`config.mk`:
```
export PLATFORM = ihp-sg13g2
export DESIGN_NAME = rtc_lector
export DESIGN_NICKNAME = d
export VERILOG_FILES = /design/src/rtl/rtc_lector.sv
export SDC_FILE = /design/constraint.sdc
export NUM_CORES = 1
export LEC_CHECK = 0
export ABC_CLOCK_PERIOD_IN_PS = 4100
export BUFFER_PORTS_ARGS = -buffer_cell sg13g2_buf_1
export CAP_MARGIN = 25
export CORE_ASPECT_RATIO = 2
export CORE_MARGIN = 22
export CORE_UTILIZATION = 32
export CTS_CLUSTER_DIAMETER = 200
export DETAILED_ROUTE_END_ITERATION = 7
export SETUP_SLACK_MARGIN = 0.5
export SLEW_MARGIN = 20
export SYNTH_ARGS = -nofsm -noshare
export SYNTH_HDL_FRONTEND = slang
export SYNTH_SLANG_ARGS = --single-unit
```
`constraint.sdc`:
```
create_clock -name clk -period 4.1 [get_ports clk]
set_input_delay 0.82 -clock clk [delete_from_list [all_inputs] [get_ports clk]]
set_output_delay 0.82 -clock clk [all_outputs]
set_load 0.005 [all_outputs]
```
`src/rtl/rtc_lector.sv`:
```
// rtc_lector: periodic read sweep of the nine RTC time/date/timer registers.
// The bus is multiplexed: an address phase latched with wr_n is followed by a
// data phase read with rd_n. Captured bytes go into a shadow set, and all nine
// values are committed to the outputs together once the whole sweep succeeds.
module rtc_lector #(
  parameter int T_PULSE      = 10,
  parameter int T_GAP        = 10,
  parameter int SWEEP_PERIOD = 100000
) (
  input  logic       clk,
  input  logic       reset,
  input  logic       enable,
  input  logic       rd_req,
  input  logic [7:0] ad_in,
  output logic [7:0] ad_out,
  output logic       ad_oe,
  output logic       cs_n,
  output logic       rd_n,
  output logic       wr_n,
  output logic       a_d,
  output logic       busy,
  output logic       sweep_done,
  output logic       bcd_err,
  output logic [7:0] rsegr,
  output logic [7:0] rminr,
  output logic [7:0] rhorar,
  output logic [7:0] diar,
  output logic [7:0] mesr,
  output logic [7:0] annor,
  output logic [7:0] tsegr,
  output logic [7:0] tminr,
  output logic [7:0] thorar
);

  localparam int T_MAX = (T_PULSE > T_GAP) ? T_PULSE : T_GAP;
  localparam int TW    = $clog2(T_MAX) + 1;
  localparam int PW    = $clog2(SWEEP_PERIOD);

  localparam logic [TW-1:0] PULSE_LD = TW'(T_PULSE - 1);
  localparam logic [TW-1:0] GAP_LD   = TW'(T_GAP - 1);
  localparam logic [PW-1:0] P_LAST   = PW'(SWEEP_PERIOD - 1);

  typedef enum logic [2:0] {S_IDLE, S_ADDR, S_GAP1, S_DATA, S_GAP2, S_COMMIT} state_t;

  state_t        r_state;
  logic [TW-1:0] r_timer;
  logic [3:0]    r_idx;
  logic          r_err;
  logic          r_pend;
  logic [PW-1:0] r_period;
  logic [7:0]    r_shadow [9];
  logic [7:0]    r_val    [9];

  logic w_wrap;
  logic w_start;
  logic w_gap2_end;
  logic w_abort;

  // RTC register address for each sweep slot
  function automatic logic [7:0] reg_addr(input logic [3:0] idx);
    case (idx)
      4'd0:    return 8'h21;
      4'd1:    return 8'h22;
      4'd2:    return 8'h23;
      4'd3:    return 8'h24;
      4'd4:    return 8'h25;
      4'd5:    return 8'h26;
      4'd6:    return 8'h41;
      4'd7:    return 8'h42;
      4'd8:    return 8'h43;
      default: return 8'h00;
    endcase
  endfunction

  // A byte is usable only if both nibbles are decimal digits
  function automatic logic bcd_ok(input logic [7:0] v);
    return (v[7:4] <= 4'd9) && (v[3:0] <= 4'd9);
  endfunction

  assign w_wrap     = (r_period == P_LAST);
  assign w_start    = (r_state == S_IDLE) && r_pend && enable;
  assign w_gap2_end = (r_state == S_GAP2) && (r_timer == '0);
  assign w_abort    = w_gap2_end && !enable;

  // Free-running sweep period counter and the single-entry request latch.
  // A new request in the same cycle a sweep starts is kept, so it is not lost.
  always_ff @(posedge clk) begin
    if (reset) begin
      r_period <= '0;
      r_pend   <= 1'b0;
    end else begin
      r_period <= w_wrap ? '0 : r_period + 1'b1;
      if (w_wrap || rd_req || w_abort)
        r_pend <= 1'b1;
      else if (w_start)
        r_pend <= 1'b0;
    end
  end

  // Bus sequencer: phase timing, registered strobes, shadow capture, commit
  always_ff @(posedge clk) begin
    if (reset) begin
      r_state    <= S_IDLE;
      r_timer    <= '0;
      r_idx      <= 4'd0;
      r_err      <= 1'b0;
      cs_n       <= 1'b1;
      rd_n       <= 1'b1;
      wr_n       <= 1'b1;
      a_d        <= 1'b1;
      ad_oe      <= 1'b0;
      ad_out     <= 8'h00;
      busy       <= 1'b0;
      sweep_done <= 1'b0;
      bcd_err    <= 1'b0;
      for (int i = 0; i < 9; i++) begin
        r_shadow[i] <= 8'h00;
        r_val[i]    <= (i == 3 || i == 4) ? 8'h01 : 8'h00;
      end
    end else begin
      sweep_done <= 1'b0;
      if (r_timer != '0)
        r_timer <= r_timer - 1'b1;
      case (r_state)
        S_IDLE: begin
          if (w_start) begin
            r_state <= S_ADDR;
            r_timer <= PULSE_LD;
            r_idx   <= 4'd0;
            r_err   <= 1'b0;
            busy    <= 1'b1;
            cs_n    <= 1'b0;
            wr_n    <= 1'b0;
            a_d     <= 1'b0;
            ad_oe   <= 1'b1;
            ad_out  <= reg_addr(4'd0);
          end
        end
        S_ADDR: begin
          if (r_timer == '0) begin
            r_state <= S_GAP1;
            r_timer <= GAP_LD;
            cs_n    <= 1'b1;
            wr_n    <= 1'b1;
            ad_oe   <= 1'b0;
          end
        end
        S_GAP1: begin
          if (r_timer == '0) begin
            r_state <= S_DATA;
            r_timer <= PULSE_LD;
            cs_n    <= 1'b0;
            rd_n    <= 1'b0;
            a_d     <= 1'b1;
          end
        end
        S_DATA: begin
          if (r_timer == '0) begin
            // An invalid byte falls back to the committed value of that field
            if (bcd_ok(ad_in)) begin
              r_shadow[r_idx] <= ad_in;
            end else begin
              r_shadow[r_idx] <= r_val[r_idx];
              r_err           <= 1'b1;
            end
            r_state <= S_GAP2;
            r_timer <= GAP_LD;
            cs_n    <= 1'b1;
            rd_n    <= 1'b1;
          end
        end
        S_GAP2: begin
          if (w_gap2_end) begin
            if (!enable) begin
              // Yield to the write path; the request latch restarts the sweep
              r_state <= S_IDLE;
              busy    <= 1'b0;
            end else if (r_idx == 4'd8) begin
              r_state    <= S_COMMIT;
              sweep_done <= 1'b1;
              bcd_err    <= r_err;
              for (int i = 0; i < 9; i++)
                r_val[i] <= r_shadow[i];
            end else begin
              r_state <= S_ADDR;
              r_timer <= PULSE_LD;
              r_idx   <= r_idx + 4'd1;
              cs_n    <= 1'b0;
              wr_n    <= 1'b0;
              a_d     <= 1'b0;
              ad_oe   <= 1'b1;
              ad_out  <= reg_addr(r_idx + 4'd1);
            end
          end
        end
        S_COMMIT: begin
          r_state <= S_IDLE;
          busy    <= 1'b0;
        end
        default: r_state <= S_IDLE;
      endcase
    end
  end

  assign rsegr  = r_val[0];
  assign rminr  = r_val[1];
  assign rhorar = r_val[2];
  assign diar   = r_val[3];
  assign mesr   = r_val[4];
  assign annor  = r_val[5];
  assign tsegr  = r_val[6];
  assign tminr  = r_val[7];
  assign thorar = r_val[8];

endmodule
```
### Word level (Yosys, flattened, before mapping)

Memory sizes are Yosys's and may differ from the RTL's. A register that Yosys moved wholly into a read port is not among the register bits.
Cells that the tools add are included.

* RAM bits: 144
* input port bits: 12
* flip-flop bits (word level): 47
* memories kept: 3
* logic and storage cells: 162
* bits in read-only memories: 80
* bits in latches: 0
* output and inout port bits: 88

* equality and inequality tests: 17
* bitwise gates (word level): 10
* $add $sub $neg: 3
* multiplexer cells: 80
* divide/modulo/power cells: 0
* multiply operators: 0
* order comparisons: 2
* shift-type cells: 0
* reduce and logical (&&, ||, !) cells: 32

Memory list
* (name not given): words 16, bits a word 5, rd ports 1, clocked after memory_dff 0, write ports 0, line 61 `case (idx)`
* r_shadow: words 9, bits a word 8, rd ports 9, clocked after memory_dff 0, write ports 9, line 51 `logic [7:0] r_shadow [9];`
* r_val: words 9, bits a word 8, rd ports 10, clocked after memory_dff 1, write ports 9, line 52 `logic [7:0] r_val [9];`

Operators with widths (number)
* $mux W8: 15
* $mux W1: 34
* $mux W5: 6
* $mux W4: 7
* $mux W3: 7
* $ne A2 B2 Y1 const B: 9
* $add A17 B1 Y17 const B: 1
* $eq A17 B17 Y1 const B: 1
* $pmux W8 S2: 1
* $pmux W3 S5: 1
* $pmux W5 S3: 1
* $pmux W1 S3: 4
* $reduce_and A4 Y1: 3
* $reduce_and A6 Y1: 2
* $or A1 B1 Y1: 10
* $reduce_and A5 Y1: 2
* $reduce_bool A3 Y1: 3
* $le A4 B4 Y1 const B: 2
* $pmux W4 S2: 1
* $reduce_bool A2 Y1: 4
* $reduce_or A8 Y1: 1
* $reduce_and A7 Y1: 1
* $eq A3 B2 Y1 const B: 2
* $eq A3 B3 Y1 const B: 2
* 17 further kinds: 24

### Longest topological paths before layout

Gate-level depths: netlist of run 1.

* word-level depth: 10
* gate-level depth with buffers: 9
* mapped depth without buffers: 5

### Worst setup path before layout of run 1

No wires, ideal clock.

* kind: input to register
* start: in reset
* end: mem r_shadow[3][6]
* setup time: 122 ps
* data required time: 3978 ps
* stages: 8
* slack: 2263 ps
* arrival time: 1715 ps
* cell sequence: buf_2 or2_1 nor4_2 nand4_1 buf_2 buf_2 nand3_1 o21ai_1

RTL lines
* start, declared: line 11 `input logic reset,`
* end, declared: line 51

==> metrics.txt, run 1 <==
status complete, but fails checks; failing checks fanout limit; Final ANT Viol Nets 0; HP Start r_shadow[5][4]; Final Instance Area 0.0201 mm2; Num Clock Sinks 192; total congestion overflow 0; post-route setup TNS 0 ps; CP max stage delay about 360 ps; vias in the first global route 7,102; IO Count 100; Seq cells post-synth 192; Seq. cell area about 0.0094 mm2; Core ar. 0.0494 mm2; non-filler cells, final approximately 1,200; Most common cell on crit path buf_1; row cnt 83; share of cells above drive strength 1 0.0453; Slew @ Worst Pin between 400 and 500 ps; CP endpoint kind flop; Hold Buf Count CTS 0; DRT Metal2 WL 18,800 um; Critical Path RT 4270 ps; Antenna Cells 0; Net count, final 1,205; CP cell instances or4_1 -> nor2_1 -> and4_1 -> buf_2 -> buf_1 -> buf_1 -> buf_1 -> a22oi_1 -> inv_1; Critical Path Start r_timer[1]; largest net degree at the start of global routing 17; Seq/Total Area, Yosys 0.589; Netlist cell types 34; WL Metal4 roughly 1700 um; CP max stage cell and4_1; Bufs and invs on worst path 5; H-tree depth 5; max-fanout violation count 1; Cell Area, Synth 0.0160 mm2; Synth Flop Type dfrbpq_1; Root Driver buf_16; clock share of power 0.459; die height 360 um; startpoint of the worst register-to-register path r_timer[1]; MaxCap Viol Count 0; combinational group share of total power 0.043; total track usage 0.0644; final worst slack 1860 ps; starting DRC count in detailed routing 376; Leakage 1940 nW; Port Buffers 96; Clock Latency Late Sink 300 ps; max frequency around 450 MHz; Switching Share 0.162; area of the multi-input gates 0.00526 mm2; Rel. slew slack 0.825; Tapcell Cnt 0; GP Congestion 0.521; Die W ~200 um; CTS tree built; die area 0.0727 mm2; Resize count post-CTS 0; worst hold path class reg -> reg; Total Wirelength 34,400 um; maximum VDD drop between 5 and 6 mV; vias approximately 7,000; Clock transition at path regs 20 ps; first-pass GRT wire length 51,600 um; Fillers 3,022; Starting Density 0.323; placed cells between 1,000 and 1,500; unrepaired setup endpoints after global routing false; placed inst area 0.0179 mm2; final number of setup-violating endpoints 0; worst-path maximum fanout 8; cell-internal power 4.38 mW; WL Metal3 13,900 um; Top Family by Delay on Critical Path simple AND/OR/NAND/NOR gates; Clock Path Buffers 3; P&R area growth vs syn 25.8%; Power Dens Cells roughly 260 mW/mm2; crit share post-route 0.547; routed vias/inst 5.97; kind of critical path reg -> reg; crit path time final 2240 ps; Routed WL per cell approximately 29 um; dpl hpwl 27,300 um; pre-CTS WS 1630 ps; CP Launch Type flop; average size of a mapped cell 18.7 um2; Synth warnings 8; Sw Pwr 0.845 mW; crit path DAT 2420 ps; DRC Markers 0; Final Skew approximately 7.5 ps; 1st-pass router iterations 4; initial antenna violation count 0; max-slew violation count 0; sequential power share 0.498; post-CTS setup buffers 0; Mapped Cells 854; Final Hold Viols 0; CTS Buf Count just under 50
final timing paths:
| path | to | slack (ps) | cells past startpoint |
|---|---|---|---|
| hold / removal | r_shadow[5][4] | 280 | 2 |
| hold reg to reg | r_shadow[5][4] | 280 | 2 |
| setup / recovery | r_val[7][2] | 1860 | 9 |
| setup reg to reg | r_val[7][2] | 1860 | 9 |
layout make-up:
type	count	share of cell area
clock buffer	49	0.111
inverter	92	0.0249
multi-input combinational	486	0.262
sequential	192	0.468
tie	195	0.0705
timing repair buffer	177	0.0640
per-stage QoR:
step | power [mW] | hold slack [ps] | utilization
after floorplan | 2.79 | 264 | -
after global placement | 2.84 | 274 | 0.362
after detailed placement | 2.84 | 278 | 0.362
after CTS | 5.24 | 284 | 0.407
after global routing | 5.35 | 296 | 0.407
final | 5.22 | 284 | 0.407
cells in the final DEF, fill, tap and decap left out, types with 7 or more instances in the layout:
cell and count:
dfrbpq_1 192, tiehi 192, buf_1 176, o21ai_1 101, inv_1 92, nand3_1 84
a22oi_1 82, buf_16 49, nor2_1 34, a21oi_1 28, nand2_1 27, mux4_1 16
nor3_1 16, nor2b_1 11, nand3b_1 9, xor2_1 9, xnor2_1 9, mux2_1 8
nand4_1 8, nand2b_1 7, nor4_1 7, and2_1 7
power by group through the flow:
stage                     logic, mW  registers [mW]  clock network (mW)
after CTS                     0.224            2.60                2.42
after global placement        0.221            2.62                   0
after detailed placement      0.223            2.62                   0
after global routing          0.258            2.60                2.49
final                         0.227            2.60                2.40
after floorplan               0.174            2.61                   0
tightest hold or removal path, cell delays in order, from the launching register on:
cell      delay, ps
dfrbpq_1        170
nand3_1          40
o21ai_1          40
layer usage:
layer	up-vias	part of all wire	GRT usage
Metal1	3638	-	-
Metal2	3252	0.55	0.173
Metal3	212	0.40	0.0904
Metal4	3	0.050	0.00461
Metal5	-	0.00096	0
kinds of logic after synthesis:
kind of cell	share of synthesized area
compound gates	0.133
xor+xnor	0.0164
buf+inv	0.0805
flops	0.589
mux	0.0473
other cells	0.000910
simple gates	0.132
synth_stat cells (9+ instances only):
| master | count | area, um2 |
|---|---|---|
| o21ai_1 | 101 | 916 |
| nor2_1 | 34 | 247 |
| nand3_1 | 84 | 762 |
| nor2b_1 | 11 | 99.8 |
| dfrbpq_1 | 192 | 9410 |
| buf_4 | 17 | 247 |
| buf_1 | 37 | 269 |
| inv_1 | 92 | 501 |
| a21oi_1 | 28 | 254 |
| nand3b_1 | 9 | 114 |
| nand2_1 | 27 | 196 |
| nor3_1 | 16 | 145 |
| mux4_1 | 16 | 610 |
| xnor2_1 | 9 | 131 |
| xor2_1 | 9 | 131 |
| buf_2 | 27 | 245 |
| a22oi_1 | 82 | 890 |
sequential cells by signal (all words and copies together) (netlist names), 3 cells and up, named ones only:
signal,flops
r_idx,4
r_period,17
r_state,3
r_val,72
ad_out,5
r_timer,5
r_shadow,72
(Power assumes the default switching activity.)
==> inputs of run 2 (changes only) <==
- ABC_CLOCK_PERIOD_IN_PS: 4100 -> 2090
- clock period: 4.1 -> 2.09 ns (I/O delays scaled with it)
==> metrics.txt, run 2 (synthesized netlist as in run 1, its figures left out) <==
clock share of power 0.454; worst-path maximum fanout 8; post-route setup TNS 0 ps; worst hold path class reg -> reg; H-tree depth 5; WL Metal4 1860 um; kind of critical path reg -> reg; Starting Density 0.323; Antenna Cells 0; CP cell instances or4_1 -> buf_1 -> nor4_2 -> buf_2 -> nand3_1 -> buf_4 -> buf_2 -> nand3_1 -> o21ai_1; MaxCap Viol Count 0; CP max stage cell or4_1; Leakage 1910 nW; combinational group share of total power 0.053; sequential power share 0.493; Final ANT Viol Nets 0; HP Start r_shadow[8][0]; Slew @ Worst Pin 398 ps; Root Driver buf_16; Critical Path RT 2260 ps; Bufs and invs on worst path 4; GP Congestion 0.519; Fin Hold WS between 200 and 300 ps; Net count, final between 1,000 and 1,500; unrepaired setup endpoints after global routing true; row cnt 83; startpoint of the worst register-to-register path r_timer[0]; total congestion overflow 0; dpl hpwl 27,800 um; Fillers between 3,000 and 4,000; CP Launch Type flop; die area between 0.07 and 0.08 mm2; Sw Pwr 1.69 mW; failing checks fanout limit; first-pass GRT wire length 52,500 um; Final Instance Area 0.0208 mm2; CP endpoint kind flop; maximum VDD drop 6.54 mV; max-fanout violation count 1; vias in the first global route 7,100; CTS tree built; Clock Latency Late Sink 300 ps; most common cell after layout, fill and taps aside tiehi; Routed WL per cell 28.8 um; crit share post-route 0.722; Tapcell Cnt 0; Core ar. 0.0494 mm2; Num Clock Sinks 192; DRT Metal2 WL roughly 19,000 um; Total Wirelength around 36,000 um; Die W 202 um; Rel. slew slack 0.841; Switching Share 0.163; Seq. cell area 0.00941 mm2; placed cells 1,151; Power Dens Cells 499 mW/mm2; total track usage 0.0654; IO Count 100; starting DRC count in detailed routing 440; CTS Buf Count 49; Final Hold Viols 0; initial antenna violation count 0; top flop regs r_shadow x72, r_val x72, r_period x17; routed vias/inst between 5 and 6; Final Skew between 10 and 15 ps; max-slew violation count 0; Clock Path Buffers 3; most frequent cells in the layout tiehi, dfrbpq_1, buf_1; WL Metal3 14,300 um; die height 360 um; area of the multi-input gates 0.00530 mm2; Port Buffers 96; max frequency 663 MHz; non-filler cells, final 1,236; Clock transition at path regs 20 ps; crit path time final 1510 ps; crit path DAT roughly 1700 ps; Critical Path Start r_timer[0]; largest net degree at the start of global routing 17; 1st-pass router iterations 4; Total Power between 10 and 15 mW; share of cells above drive strength 1 0.0898; status complete, but fails checks; CP max stage delay between 200 and 300 ps; vias 7,331; P&R area growth vs syn 30.0%; cell-internal power ~8.7 mW; final number of setup-violating endpoints 0; DRC Markers 0; placed inst area 0.0180 mm2; Top Family by Delay on Critical Path simple AND/OR/NAND/NOR gates
-- run 2: cell count changes in the layout (fill, tap and decap cells not counted), moves of 4 or more --
cell,previous run,this run
buf_2,1,20
buf_4,0,19
buf_8,0,7
dfrbpq_1,192,188
dfrbpq_2,0,4
-- run 2: timing repair --
| item | 4_1_cts | 5_1_grt |
|---|---|---|
| setup buffers | 25 | 11 |
| hold buffers | 0 | 0 |
| endpoints found under the setup margin | 134 | 144 |
| resized for setup | 20 | 35 |
| pin swaps | 13 | 13 |
-- run 2: worst paths after layout --
kind                                       end  cells past startpoint  slack, ps
worst max-delay path            r_shadow[4][5]                      9        580
worst min-delay path            r_shadow[8][0]                      2        280
worst max register to register  r_shadow[4][5]                      9        580
worst min register to register  r_shadow[8][0]                      2        280
-- run 2: cell type report --
cell class / count / share of cell area
tie: 195 / 0.0682
inverter: 92 / 0.0242
multi-input combinational: 486 / 0.256
clock buffer: 49 / 0.107
timing repair buffer: 222 / 0.0915
sequential: 192 / 0.453
-- run 2: power groups by stage --
stage          registers [mW]  logic, mW  clock network, mW
5_1_grt                  5.11      0.609               4.89
6_report                 5.10      0.550               4.70
4_1_cts                  5.10      0.469               4.73
2_1_floorplan            5.12      0.342                  0
3_5_place_dp             5.14      0.433                  0
3_3_place_gp             5.13      0.431                  0
-- run 2: worst register-to-register path: stages (launching register included) --
cell      delay (ps)
dfrbpq_2         180
or4_1            260
buf_1            110
nor4_2           200
buf_2            150
nand3_1          100
buf_4            120
buf_2            130
nand3_1           70
o21ai_1           60
-- run 2: through the flow --
step	worst slack [ps]	utilization
floorplan	655	-
global placement	274	0.364
detailed placement	208	0.364
CTS	513	0.415
global route	486	0.420
finish	582	0.420
-- run 2: metal layers --
metal | global-route usage | vias up | part of all wire
Metal5 | 0 | - | 0.00067
Metal4 | 0.00320 | 2 | 0.052
Metal1 | - | 3731 | -
Metal2 | 0.177 | 3348 | 0.55
Metal3 | 0.0920 | 250 | 0.40
==> inputs of run 3 (changes only) <==
- ABC_AREA: unset -> 1
- ABC_CLOCK_PERIOD_IN_PS: 2090 -> 1400
- clock period: 2.09 -> 1.4 ns (I/O delays scaled with it)
==> metrics.txt, run 3 <==
top flop regs r_shadow x72, r_val x72, r_period x17; share of cells above drive strength 1 0.319; MaxCap Viol Count 0; Final Instance Area 0.0249 mm2; Antenna Cells 0; IO Count 100; Die W 201 um; Final Skew 11.3 ps; Netlist cell types 30; post-route setup TNS -8170 ps; Cell Area, Synth around 0.016 mm2; maximum VDD drop approximately 13 mV; worst-path maximum fanout 8; synthesized-area fraction occupied by xor and xnor cells 0.00277; Final Hold Viols 0; P&R area growth vs syn 58.5%; Final ANT Viol Nets 0; row cnt approximately 80; crit share post-route 1.15; final worst slack -208 ps; dpl hpwl just over 30,000 um; largest cells by area after synthesis dfrbpq_1, o21ai_1, nand2_1; most frequent cell after synthesis nand2_1; Seq cells post-synth 192; GP Congestion 0.557; 1st-pass router iterations 5; max-slew violation count 0; status complete, but fails checks; Rel. slew slack 0.897; grt Metal4 use 0.0119; placed inst area 0.0194 mm2; routed vias/inst ~5.5; simple-gate area share of the yosys netlist 0.176; failing checks fanout limit, setup timing; total track usage 0.0761; most frequent cells in the layout o21ai_1, tiehi, buf_1; CTS tree built; most common cell after layout, fill and taps aside o21ai_1; Tapcell Cnt 0; Core ar. 0.0485 mm2; Power Dens Cells slightly above 700 mW/mm2; Yosys top cell area share 0.598; grt Metal3 use 0.0998; first-pass GRT wire length 60,100 um; Seq/Total Area, Yosys 0.598; Total Wirelength 41,300 um; Leakage 1710 nW; Slew @ Worst Pin 258 ps; Mapped Cells a little under 1,000; Synth warnings 8; Critical Path RT 1550 ps; die area 0.0718 mm2; Root Driver buf_16; CTS Buf Count 49; Fillers 2,650; CP max stage cell o21ai_1; Starting Density 0.324; vias 8,300; largest net degree at the start of global routing 17; max frequency 622 MHz; Metal2 GRT Util 0.205; crit path DAT 1760 ps; H-tree depth 5; Clock Latency Late Sink 300 ps; most common library cells after synthesis nand2_1, o21ai_1, dfrbpq_1; CP max stage delay 210 ps; Yosys top cell by area dfrbpq_1; worst hold path class in -> reg; crit path time final 1610 ps; Routed WL per cell 27.2 um; max-fanout violation count 1; Most common cell on crit path o21ai_1; Num Clock Sinks roughly 190; CP endpoint kind flop; Port Buffers 96; DRC Markers 0; die height approximately 360 um; CP cell instances inv_2 -> buf_8 -> buf_16 -> buf_16 -> o21ai_1 -> a21oi_1 -> o21ai_1 -> buf_2 -> nand4_1 -> nand3_1 -> o21ai_1 -> buf_8 -> o21ai_1; starting DRC count in detailed routing 628; Compound-Gate Fraction of Synth Area 0.152; initial antenna violation count 0; Clock transition at path regs 20 ps; kind of critical path reg -> reg; Clock Path Buffers 3; vias in the first global route 8,147; post-synthesis mux area share 0; CP Launch Type flop; largest family of logic cells by synthesized area simple AND/OR/NAND/NOR gates; average size of a mapped cell between 15 and 20 um2; unrepaired setup endpoints after global routing true; gr busiest metal Metal2; non-filler cells, final approximately 1,500; total congestion overflow 0; Net count, final around 1,500; Synth Flop Type dfrbpq_1; final number of setup-violating endpoints 91; placed cells 1,374
==> run 3: cell types whose count changed in the layout (fill, tap and decap cells not counted), sizes merged, moves of 9 or more <==
cell	delta
nand2	+178
a22oi	-74
nor3	+12
a21oi	+27
nand3	-61
mux4	-16
nor2	+21
o21ai	+98
buf	+125
inv	+36
nor2b	-9
==> run 3: logic make-up after synthesis <==
kind of cell | count (synthesis)
compound gates | 262
flops | 192
buf+inv | 178
other cells | 2
simple gates | 346
xor+xnor | 3
==> run 3: timing repair <==
| item | 4_1_cts | 5_1_grt |
|---|---|---|
| endpoints found under the setup margin | 241 | 256 |
| hold buffers | 0 | 0 |
| cloned | 0 | 0 |
| pin swaps | 55 | 48 |
| setup buffers | 72 | 26 |
| gates resized for setup | 299 | 123 |
==> run 3: worst max-delay path: cells and delay by family (launching register included) <==
kind                   cells  cell delay [ps]
AOI/OAI and AO/OA          5              570
buffers and inverters      6              550
DFF                        1              180
and+or+nand+nor            2              160
==> run 3: per-layer routing <==
layer   wire length (um)  part of all wire  up-vias
Metal5                27           0.00065        -
Metal4              3300             0.080       11
Metal3             14900              0.36      332
Metal2             23100              0.56     3707
Metal1                 -                 -     4250
==> run 3: path summary, 6_finish.rpt <==
check                           slack (ps)              to  cells after the start        from
worst max-delay path                  -210  r_shadow[0][0]                     13        flop
worst min-delay path                   270          r_pend                      4      rd_req
worst max register to register        -210  r_shadow[0][0]                     13        flop
worst min register to register         280      r_timer[4]                      2  r_timer[4]
==> run 3: layout make-up <==
class	instances	area, um2	area share
inverter	128	764	0.0306
clock buffer	50	2230	0.0895
timing repair buffer	346	5210	0.209
sequential	192	9520	0.382
tie	195	1420	0.0568
multi-input combinational	611	5790	0.232
==> run 3: report_power, final <==
group / switching (mW) / internal [mW]
Combinational: 1.33 / 1.51
Clock: 1.99 / 5.08
Sequential: 0.0972 / 7.78
Total: 3.42 / 14.4
==> run 3: per-stage QoR <==
step           utilization  setup slack (ps)  hold WS (ps)  total power [mW]
2_1_floorplan            -              19.1           247              9.04
3_3_place_gp         0.399              -302           254              9.64
3_5_place_dp         0.399              -350           257              9.66
4_1_cts              0.495              -203           244              17.5
5_1_grt              0.514              -317           256              18.3
6_report             0.514              -208           268              17.8
